==> src/rtl/ts_gen.sv <==
// Training-sequence (TS1/TS2) ordered-set generator: latches TS fields on ts_update
// and issues paced ts_valid strobes, stalling on downstream FIFO backpressure.
module ts_gen #(
   parameter logic [7:0]  COM_SYM  = 8'hBC,
   parameter logic [7:0]  TS1_ID   = 8'h4A,
   parameter logic [7:0]  TS2_ID   = 8'h45,
   parameter int unsigned GEN1_GAP = 64,
   parameter int unsigned GEN2_GAP = 32
) (
   input  logic         clk,
   input  logic         rst,
   input  logic [7:0]   ts_info,
   input  logic         ts_update,
   input  logic         ts_stop,
   input  logic         speed,
   input  logic         ts_type,
   input  logic [7:0]   link_num,
   input  logic [7:0]   lane_num,
   input  logic [7:0]   n_fts,
   input  logic [7:0]   train_ctrl,
   input  logic [7:0]   ts_target,
   input  logic         ts_tx_fifo_full,
   output logic         ts_valid,
   output logic [127:0] ts,
   output logic [7:0]   ts_sent_cnt,
   output logic         ts_sent_enough,
   output logic [7:0]   ts_state
);

   localparam logic [1:0] IDLE  = 2'd0;
   localparam logic [1:0] ISSUE = 2'd1;
   localparam logic [1:0] GAP   = 2'd2;
   localparam logic [1:0] STALL = 2'd3;

   localparam int unsigned GW = 16;

   logic [1:0]    state_q, state_d;
   logic [GW-1:0] gap_q, gap_d;
   logic [127:0]  ts_q, ts_d;
   logic [7:0]    cnt_q, cnt_d;
   logic [7:0]    target_q, target_d;
   logic [7:0]    info_q, info_d;
   logic          loaded_q, loaded_d;

   function automatic logic [7:0] rate_id(input logic spd);
      return spd ? 8'h06 : 8'h02;
   endfunction

   always_comb begin
      state_d  = state_q;
      gap_d    = gap_q;
      ts_d     = ts_q;
      cnt_d    = cnt_q;
      target_d = target_q;
      info_d   = info_q;
      loaded_d = loaded_q;
      ts_valid = (state_q == ISSUE) && !ts_tx_fifo_full;

      case (state_q)
         ISSUE: begin
            if (ts_tx_fifo_full) begin
               state_d = STALL;
            end else begin
               state_d = GAP;
               gap_d   = speed ? GW'(GEN2_GAP - 2) : GW'(GEN1_GAP - 2);
            end
         end
         GAP: begin
            // Rate symbol is refreshed only on the gap->issue transition, so a stall
            // replays exactly the content that was about to go out.
            if (gap_q == '0) begin
               state_d      = ISSUE;
               ts_d[39:32]  = rate_id(speed);
            end else begin
               gap_d = gap_q - 1'b1;
            end
         end
         STALL: begin
            if (!ts_tx_fifo_full) state_d = ISSUE;
         end
         default: ;
      endcase

      if (ts_valid && (cnt_q != 8'hFF)) cnt_d = cnt_q + 8'd1;

      // Stop dominates update; an update's count clear overrides a same-cycle increment.
      if (ts_stop) begin
         state_d = IDLE;
      end else if (ts_update) begin
         state_d       = ISSUE;
         gap_d         = '0;
         cnt_d         = '0;
         loaded_d      = 1'b1;
         target_d      = ts_target;
         info_d        = ts_info;
         ts_d[7:0]     = COM_SYM;
         ts_d[15:8]    = link_num;
         ts_d[23:16]   = lane_num;
         ts_d[31:24]   = n_fts;
         ts_d[39:32]   = rate_id(speed);
         ts_d[47:40]   = train_ctrl;
         for (int unsigned k = 6; k < 16; k++) begin
            ts_d[8*k +: 8] = ts_type ? TS2_ID : TS1_ID;
         end
      end
   end

   always_ff @(posedge clk or negedge rst) begin
      if (!rst) begin
         state_q  <= IDLE;
         gap_q    <= '0;
         ts_q     <= '0;
         cnt_q    <= '0;
         target_q <= '0;
         info_q   <= '0;
         loaded_q <= 1'b0;
      end else begin
         state_q  <= state_d;
         gap_q    <= gap_d;
         ts_q     <= ts_d;
         cnt_q    <= cnt_d;
         target_q <= target_d;
         info_q   <= info_d;
         loaded_q <= loaded_d;
      end
   end

   assign ts             = ts_q;
   assign ts_sent_cnt    = cnt_q;
   assign ts_sent_enough = loaded_q && (cnt_q >= target_q);
   assign ts_state       = info_q;

endmodule

==> config.mk <==
export PLATFORM = ihp-sg13g2
export DESIGN_NAME = ts_gen
export DESIGN_NICKNAME = d
export VERILOG_FILES = /design/src/rtl/ts_gen.sv
export SDC_FILE = /design/constraint.sdc
export NUM_CORES = 1
export LEC_CHECK = 0
export BUFFER_PORTS_ARGS = -buffer_cell sg13g2_buf_4
export CAP_MARGIN = 25
export CORE_MARGIN = 22
export CORE_UTILIZATION = 48
export DETAILED_ROUTE_END_ITERATION = 12
export GPL_ROUTABILITY_DRIVEN = 0
export PLACE_DENSITY = 0.81
export SLEW_MARGIN = 20
export SYNTH_ARGS = -nofsm -noshare
export SYNTH_HDL_FRONTEND = slang
export SYNTH_SLANG_ARGS = --single-unit
==> constraint.sdc <==
create_clock -name clk -period 2.11 [get_ports clk]
set_input_delay 0.211 -clock clk [delete_from_list [all_inputs] [get_ports clk]]
set_output_delay 0.211 -clock clk [all_outputs]
set_load 0.02 [all_outputs]
[Yosys cells after proc, flatten, opt, wreduce, memory -nomap -nowiden]
Index checks and enable logic that the tools add are counted.
Widths: inputs -> output; s select.
Word-level totals
  input bits: 55
  logic and storage cells: 47
  register bits after elaboration: 167
Cells by class
  bitwise gates (word level): 1
  multiplexer cells: 21
  reductions and logical operators: 8
  magnitude comparators: 1
  eq/ne operators: 6
  add/subtract/negate cells: 2
Operator list (count)
  $mux 40: 2
  $mux 16: 4
  $mux 8: 5
  $pmux 16 s2: 1
  $logic_not 16->1: 1
  $sub 16x1->16 const B: 1
  $add 8x1->8 const B: 1
  $ge 8x8->1: 1
  $mux 2: 4
  $ne 4x4->1 const B: 2
  $ne 8x8->1 const B: 1
  $mux 6: 1
  $pmux 2 s3: 1
  $reduce_bool 5->1: 1
  $eq 2x2->1 const B: 2
  $mux 4: 1
  $logic_and 1x1->1: 3
  $mux 3: 1
  $reduce_and 3->1: 1
  $eq 2x1->1 const B: 1
  $reduce_and 2->1: 1
  $logic_not 1->1: 1
  $mux 1: 1
  $not 1->1: 1

[Longest topological paths before layout]
Gate-level depths: netlist of run 1.
  depth after elaboration: 6
  mapped depth: 7
  mapped depth without buffers: 6

[Worst setup path before layout of run 1]
OpenSTA, ideal clock, no wires.
  path type: flip-flop to flip-flop
  start: reg gap_q[0]
  end: reg ts_q[34] (netlist: ts[34])
  stages on the path, launching flop included: 7
  required time: 1.991 ns
  arrival: 1.336 ns
  period minus slack after synthesis: 1.455 ns
  path slack: 0.655 ns
  path buffers: 1
  library setup time: 0.119 ns
  cell sequence: dfrbpq_1 > or4_2 > or4_1 > buf_4 > nor4_2 > a21oi_2 > mux2_1
Between the ends
  word-level cells in the longest chain between the ends: 5
RTL lines
  start: declaration: line 38  | logic [GW-1:0] gap_q, gap_d;
  start signal: assignment: line 119  | gap_q <= gap_d;
  $logic_not 16->1 *: line 71  | if (gap_q == '0) begin
  $mux 8 *: line 71
  $mux 8 *: line 59  | case (state_q)
  $mux 40: line 89  | end else if (ts_update) begin
  $mux 40 *: line 87  | if (ts_stop) begin
  end signal: assignment: line 120  | ts_q <= ts_d;
  end: declaration: line 39  | logic [127:0] ts_q, ts_d;
Every way passes the cells marked *; elsewhere a longest branch is shown, timed or not.
A chain may end at the register's enable or synchronous reset.

[Final worst setup path of run 1]
  start: reg cnt_q[4] (netlist: ts_sent_cnt[4])
  end: out ts_sent_enough
Between the ends
  word-level cells in the longest chain between the ends: 2
RTL lines
  start: declaration: line 40  | logic [7:0] cnt_q, cnt_d;
  start signal: assignment: line 121  | cnt_q <= cnt_d;
  $ge 8x8->1: line 130  | assign ts_sent_enough = loaded_q && (cnt_q >= target_q);
  $logic_and 1x1->1: line 130
  end: declaration: line 26  | output logic ts_sent_enough,
No other way between the ends.

==> results of run 1 <==
cell type report:
type                    instances  area share
multi-input cells             201       0.234
clock buffers                  17      0.0393
clock inverters                11     0.00601
inverters                      13     0.00710
flip-flops and latches         85       0.418
tie cells                      33      0.0240
repair buffers                203       0.272
metrics by stage:
| step | util | hold WS, ns |
|---|---|---|
| final | 0.670 | 0.0358 |
| after detailed placement | 0.638 | 0.268 |
| after global placement | 0.638 | 0.268 |
| after global routing | 0.670 | 0.0113 |
| after floorplan | - | 0.264 |
| after CTS | 0.668 | 0.00562 |
cells in the final DEF, fill, tap and decap left out:
cell type      synthesis  routed
a21o_1                 1       1
a21oi_1               18      18
a21oi_2                1       1
a221oi_1               5       5
a22oi_1                4       4
and2_1                 9       9
and4_1                 1       1
buf_1                 95      31
buf_2                  0       3
buf_4                  1     168
buf_8                  0      16
dfrbpq_1              85      85
dlygate4sd3_1          0       2
inv_1                 13      24
mux2_1                50      50
nand2_1               16      16
nand2b_1              10      10
nand3_1                7       7
nand4_1                2       2
nor2_1                26      26
nor2_2                 1       1
nor2b_1               10      10
nor3_1                 7       7
nor4_1                 3       3
nor4_2                 1       1
o21ai_1               18      18
or2_1                  1       1
or3_1                  1       1
or3_2                  1       1
or4_1                  1       1
or4_2                  1       1
tielo                  1      33
xnor2_1                4       4
xor2_1                 2       2
metal layers:
layer | up-vias | part of all wire | track usage
Metal3 | 62 | 0.40 | 0.114
Metal2 | 1265 | 0.58 | 0.206
Metal5 | - | 0 | 0
Metal4 | 0 | 0.022 | 0.00146
Metal1 | 1612 | - | -
sequential cells by signal, summed over array words and instances, names as in the netlist:
name / count
gap_q: 16
state_q: 2
target_q: 8
ts: 43
ts_sent_cnt: 8
ts_state: 8
critical path, delay by kind of cell (launching register included):
| family | cells | cell delay, ns |
|---|---|---|
| AOI/OAI and AO/OA | 5 | 0.75 |
| buffers and inverters | 2 | 0.21 |
| DFF | 1 | 0.26 |
path summary, 6_finish.rpt:
path                                  endpoint  slack [ns]  cells after the start            from
worst max-delay path            ts_sent_enough        0.35                      7  ts_sent_cnt[4]
worst min-delay path               target_q[6]        0.04                      3    ts_target[6]
worst max register to register        gap_q[8]        0.37                      7        gap_q[0]
worst min register to register          ts[39]        0.27                      1          ts[39]
max in group asynchronous               ts[43]        1.32                      4             rst
min in group asynchronous          ts_state[3]        0.07                      1             rst
power breakdown:
| part | internal [mW] | switching, mW | total (mW) |
|---|---|---|---|
| clock | 0.586 | 0.404 | 0.991 |
| sequential | 2.36 | 0.0774 | 2.44 |
| combinational | 0.386 | 0.366 | 0.752 |
| total | 3.33 | 0.848 | 4.18 |
cell families after synthesis:
group	after synthesis
AOI/OAI and AO/OA	47
buffers and inverters	109
DFF	85
and+or+nand+nor	98
muxes	50
other	1
xor gates and xnor gates	6
==> flow_metrics.py, run 1 <==
metrics = {
    "outcome": {
        "status": "finished with violations",
        "violations": "max-fanout violations",
    },
    "place": {
        "placed_cells": 533,
        "portBuffers": 167,
        "post-place-ws_ns": 0.406,
        "placed_area_mm2": 0.00948,
        "place_hpwl_um": 13700,
    },
    "timing": {
        "skew_ns": 0.00691,
        "fin_crit_sh": 0.832,
        "rsz0062_at_grt": "false",
        "max_slew.worst_pin.slew_ns": 0.430,
        "hold_viol_final": 0,
        "fmax_mhz": 569,
        "min_period_ns": 1.76,
        "setup_tns_ns": 0,
        "fanout_violations": 1,
        "final_max_slew_viol_count": 0,
        "fin_ws_ns": 0.353,
        "slew-limit-headroom": 0.828,
        "setup_violations": 0,
    },
    "die": {
        "start_util": 0.489,
        "pin_count": 201,
        "taps": 0,
        "fp.dieArea_mm2": 0.0279,
        "placement_rows": 32,
        "core-area_mm2": 0.0149,
        "die_w_um": 167,
        "die_h_um": 167,
    },
    "routing": {
        "drtIter0Drc": 140,
        "avgViaCountPerCell": 5.22,
        "dr.pass1.iters": 4,
        "wirelength_metal2_um": 9360,
        "routed-via-count": 2939,
        "wl_per_cell_um": 28.8,
        "wl_metal3_um": 6500,
        "postRouteAntennaNets": 0,
        "drc": 0,
        "dr_wl_metal4_um": 363,
        "routed_wl_um": 16200,
    },
    "clocking": {
        "holdBufCountCts": 0,
        "htreeDepth": 4,
        "cts_root_buffer": "buf_4",
        "insertion_delay_ns": 0.33,
        "cts_setup_buffers": 0,
        "cts_tree": "done",
        "cts_made_buffers": 17,
        "cts_resized": 0,
        "clock-sinks": 85,
        "clk_pin_slew_ns": 0.04,
        "ctsLongestPathBuffers": 2,
    },
    "cells_and_area": {
        "fillers": 654,
        "nets": 609,
        "drive_gt1_frac": 0.341,
        "area_delta_synth_final_pct": 37.0,
        "final_area_mm2": 0.00996,
        "final_cells": 563,
        "regArea_mm2": 0.00416,
        "multi_input_area_mm2": 0.00233,
        "diodes": 0,
    },
    "run": {
        "maxCapViolations": 0,
    },
    "global_routing": {
        "grt-ovfl-total": 0,
        "grt_first_pass_wirelength_um": 23800,
        "grt_max_degree": 17,
        "grt_pass1_vias": 3135,
        "antenna_found_initial": 0,
        "gr-usage-all-layers": 0.0775,
    },
    "setup_path": {
        "crit_chain": "inv_1, a221oi_1, a221oi_1, a221oi_1, a22oi_1, a21oi_1, buf_4",
        "cp-end-kind": "primary output",
        "critical_path_arrival_ns": 1.55,
        "cp.required_ns": 1.90,
        "critPathMaxStageDelay_ns": 0.26,
        "critPathLaunchType": "flop",
        "cp_max_fo": 7,
        "cp_slowest_cell": "dfrbpq_1",
        "critPathKind": "reg -> out",
        "cpMostUsedCell": "a221oi_1",
    },
    "synth": {
        "syn_area_mm2": 0.00727,
        "yosys-top-cells-count": "buf_1, dfrbpq_1, mux2_1",
        "synth_comb_area_leader": "multiplexers",
        "synth_top_area_frac": 0.572,
        "syn_area_per_cell_um2": 18.4,
        "synth_compound_area_frac": 0.0646,
        "ys.flop_type": "dfrbpq_1",
        "synth_cells": 396,
        "yosysMostFrequentCell": "buf_1",
        "synth_xor_area_frac": 0.0120,
        "synth_cell_types": 31,
        "yosys-mux-area-fraction": 0.125,
        "seq_area_frac_synth": 0.572,
        "yosysTopAreaCell": "dfrbpq_1",
        "synth_simple_gate_area_frac": 0.119,
        "synth_warnings": 1,
        "synth_area_leaders": "dfrbpq_1, mux2_1, buf_1",
        "ys_seq_elements": 85,
    },
    "power_and_ir_drop": {
        "ir_worst_vdd_v": 0.0171,
        "cellLeakagePower_nw": 401,
        "powerDensity_mw_per_mm2": 420,
        "total_power_mw": 4.18,
    },
    "min_path": {
        "hp-class": "in -> reg",
    },
}
Power figures use the tool's default switching activity.
==> inputs of run 2 (changes only) <==
--- a/config.mk
+++ b/config.mk
@@ -5,13 +5,14 @@
 export SDC_FILE = /design/constraint.sdc
 export NUM_CORES = 1
 export LEC_CHECK = 0
+export ABC_AREA = 1
 export BUFFER_PORTS_ARGS = -buffer_cell sg13g2_buf_4
 export CAP_MARGIN = 25
 export CORE_MARGIN = 22
-export CORE_UTILIZATION = 48
+export CORE_UTILIZATION = 49
 export DETAILED_ROUTE_END_ITERATION = 12
 export GPL_ROUTABILITY_DRIVEN = 0
-export PLACE_DENSITY = 0.81
+export PLACE_DENSITY = 0.83
 export SLEW_MARGIN = 20
 export SYNTH_ARGS = -nofsm -noshare
 export SYNTH_HDL_FRONTEND = slang
==> constraint.sdc (replaced) <==
create_clock -name clk -period 1.8 [get_ports clk]
set_input_delay 0.18 -clock clk [delete_from_list [all_inputs] [get_ports clk]]
set_output_delay 0.18 -clock clk [all_outputs]
set_load 0.02 [all_outputs]
==> run 2 against run 1 <==
The flow still finishes with violations (max-fanout violations). Count of clock-buffer cells in the layout did not move. Power rose by 25%. Largest cell class unchanged. First-iteration DRC count fell by 7.1%. Largest power group unchanged. Worst setup slack got worse by 0.20 ns.
==> flow_metrics.py, run 2 <==
metrics = {
    "routing": {
        "drc": 0,
        "wl_per_cell_um": 28.3,
        "routed_wl_um": 17200,
        "drtIter0Drc": 130,
        "postRouteAntennaNets": 0,
        "dr.pass1.iters": 4,
        "routed-via-count": 3265,
        "avgViaCountPerCell": 5.38,
    },
    "cells_and_area": {
        "nets": 653,
        "drive_gt1_frac": 0.321,
        "final_area_mm2": 0.0101,
        "regArea_mm2": 0.00416,
        "multi_input_area_mm2": 0.00228,
        "final_util": 0.685,
        "largest_register_ffs": 43,
        "final_cell_mix": "buf_4, dfrbpq_1, buf_1",
        "layout_commonest_cell": "buf_4",
        "area_delta_synth_final_pct": 37.6,
        "diodes": 0,
        "fillers": 655,
    },
    "outcome": {
        "status": "finished with violations",
        "violations": "max-fanout violations",
    },
    "global_routing": {
        "antenna_found_initial": 0,
        "grt_max_degree": 17,
        "gr-usage-all-layers": 0.0806,
        "grt-ovfl-total": 0,
        "grt_first_pass_wirelength_um": 25000,
        "grt_pass1_vias": 3358,
    },
    "setup_path": {
        "cpMostUsedCell": "nand3_1",
        "cp.required_ns": 2.01,
        "cp_slowest_cell": "dfrbpq_1",
        "critPathKind": "reg -> reg",
        "crit_chain": "nor2_2, nand3_1, nor3_2, nand3_1, nor3_1, nand3_1, nor3_1, nand3_1, buf_2, nand3_1, a21oi_1",
        "cp_max_fo": 7,
        "cp-end-kind": "flop",
        "critPathLaunchType": "flop",
        "critical_path_arrival_ns": 1.86,
        "critPathMaxStageDelay_ns": 0.20,
    },
    "clocking": {
        "clk_pin_slew_ns": 0.04,
        "htreeDepth": 4,
        "insertion_delay_ns": 0.33,
        "ctsLongestPathBuffers": 2,
        "cts_root_buffer": "buf_4",
        "clock-sinks": 85,
        "cts_made_buffers": 17,
        "cts_tree": "done",
    },
    "synth": {
        "syn_area_per_cell_um2": 17.2,
        "syn_area_mm2": 0.00737,
        "synth_top_area_frac": 0.565,
        "synth_cells": 428,
        "ys.flop_type": "dfrbpq_1",
        "synth_area_leaders": "dfrbpq_1, mux2_1, buf_1",
        "yosysTopAreaCell": "dfrbpq_1",
        "synth_cell_types": 23,
        "seq_area_frac_synth": 0.565,
        "synth_warnings": 1,
        "yosysMostFrequentCell": "buf_1",
        "ys_seq_elements": 85,
        "yosys-top-cells-count": "buf_1, dfrbpq_1, mux2_1",
    },
    "timing": {
        "max_slew.worst_pin.slew_ns": 0.246,
        "setup_violations": 0,
        "setup_tns_ns": 0,
        "skew_ns": 0.00341,
        "fin_crit_sh": 0.915,
        "fanout_violations": 1,
        "hold_viol_final": 0,
        "min_period_ns": 1.65,
        "final_max_slew_viol_count": 0,
        "fmax_mhz": 607,
        "holdWs_ns": 0.0191,
        "slew-limit-headroom": 0.902,
    },
    "place": {
        "placed_area_mm2": 0.00963,
        "portBuffers": 167,
        "place_hpwl_um": 14300,
    },
    "die": {
        "die_w_um": 167,
        "die_h_um": 167,
        "start_util": 0.498,
        "placement_rows": 32,
        "fp.dieArea_mm2": 0.0278,
        "pin_count": 201,
        "core-area_mm2": 0.0148,
        "taps": 0,
    },
    "run": {
        "maxCapViolations": 0,
    },
    "power_and_ir_drop": {
        "cellLeakagePower_nw": 383,
        "power.switching_mw": 1.18,
        "comb_power_share": 0.212,
        "ir_worst_vdd_v": 0.00769,
        "powerDensity_mw_per_mm2": 515,
        "power.share.clock": 0.226,
        "switching_share": 0.225,
        "pwr-share-seq": 0.562,
        "p_int_mw": 4.04,
    },
    "min_path": {
        "hp-class": "in -> reg",
    },
}
## run 2: cell types whose count changed after synthesis, moves of 4 or more
cell and change:
nand2_1 +24, inv_1 +23, nand3_1 +15, nor2_1 -12
and2_1 -9, nand2b_1 -8, mux2_1 -6, a221oi_1 -5
nor3_1 +5, a21oi_1 +4, nor2b_1 -4
## run 2: kinds of logic (layout without fill, tap and decap cells)
logic type,after synthesis,in the layout,share of synthesized area
buf+inv,135,282,0.126
mux,44,44,0.108
flops,85,85,0.565
other cells,1,33,0.000985
xor+xnor,7,7,0.0138
compound gates,45,45,0.0569
simple gates,111,111,0.129
## run 2: per-stage QoR
stage / instances / setup WS (ns) / power [mW]
3_5_place_dp: 574 / 0.126 / 4.03
4_1_cts: 603 / 0.0941 / 5.21
5_1_grt: 607 / -0.00954 / 5.39
3_3_place_gp: 574 / 0.202 / 4.00
2_1_floorplan: 460 / 0.298 / 3.54
6_report: 607 / 0.152 / 5.22
## run 2: layout make-up
| cell class | count | share of cell area |
|---|---|---|
| tie | 33 | 0.0236 |
| clock inverter | 11 | 0.00591 |
| clock buffer | 17 | 0.0387 |
| timing repair buffer | 218 | 0.277 |
| inverter | 36 | 0.0193 |
| multi-input combinational | 207 | 0.225 |
| sequential | 85 | 0.411 |
## run 2: power groups by stage
stage          combinational [mW]  clock [mW]  sequential, mW
2_1_floorplan               0.525           0            3.02
3_3_place_gp                 1.05           0            2.95
3_5_place_dp                 1.07           0            2.95
4_1_cts                      1.08        1.20            2.93
5_1_grt                      1.19        1.26            2.95
6_report                     1.10        1.18            2.93
## run 2: worst max-delay path: cells and delay by family, from the launching register on
| kind | cells | cell delay (ns) |
|---|---|---|
| AND/OR/NAND/NOR | 9 | 1.10 |
| buffers and inverters | 1 | 0.14 |
| AO/OA/AOI/OAI | 1 | 0.07 |
| flip-flops | 1 | 0.20 |
## run 2: what timing repair did
item                       CTS  global route
hold endpoints to repair     1             0
resized for setup            0             2
hold buffers                 1             0
setup endpoints to repair    0            19
setup buffers                0             4
## run 2: worst paths after layout
kind / start / end / slack (ns) / cells after the start
max: gap_q[0] / gap_q[5] / 0.15 / 11
min: speed / ts[34] / 0.02 / 3
max reg2reg: gap_q[0] / gap_q[5] / 0.15 / 11
min reg2reg: ts[35] / ts[35] / 0.28 / 1
max in group asynchronous: rst / ts_state[4] / 1.19 / 3
min in group asynchronous: rst / ts[26] / 0.05 / 1
## run 2: layer usage
layer	routed length, um	up-vias	track usage
Metal1	-	1711	-
Metal4	196	0	0
Metal5	0	-	0
Metal3	7550	49	0.127
Metal2	9410	1505	0.205
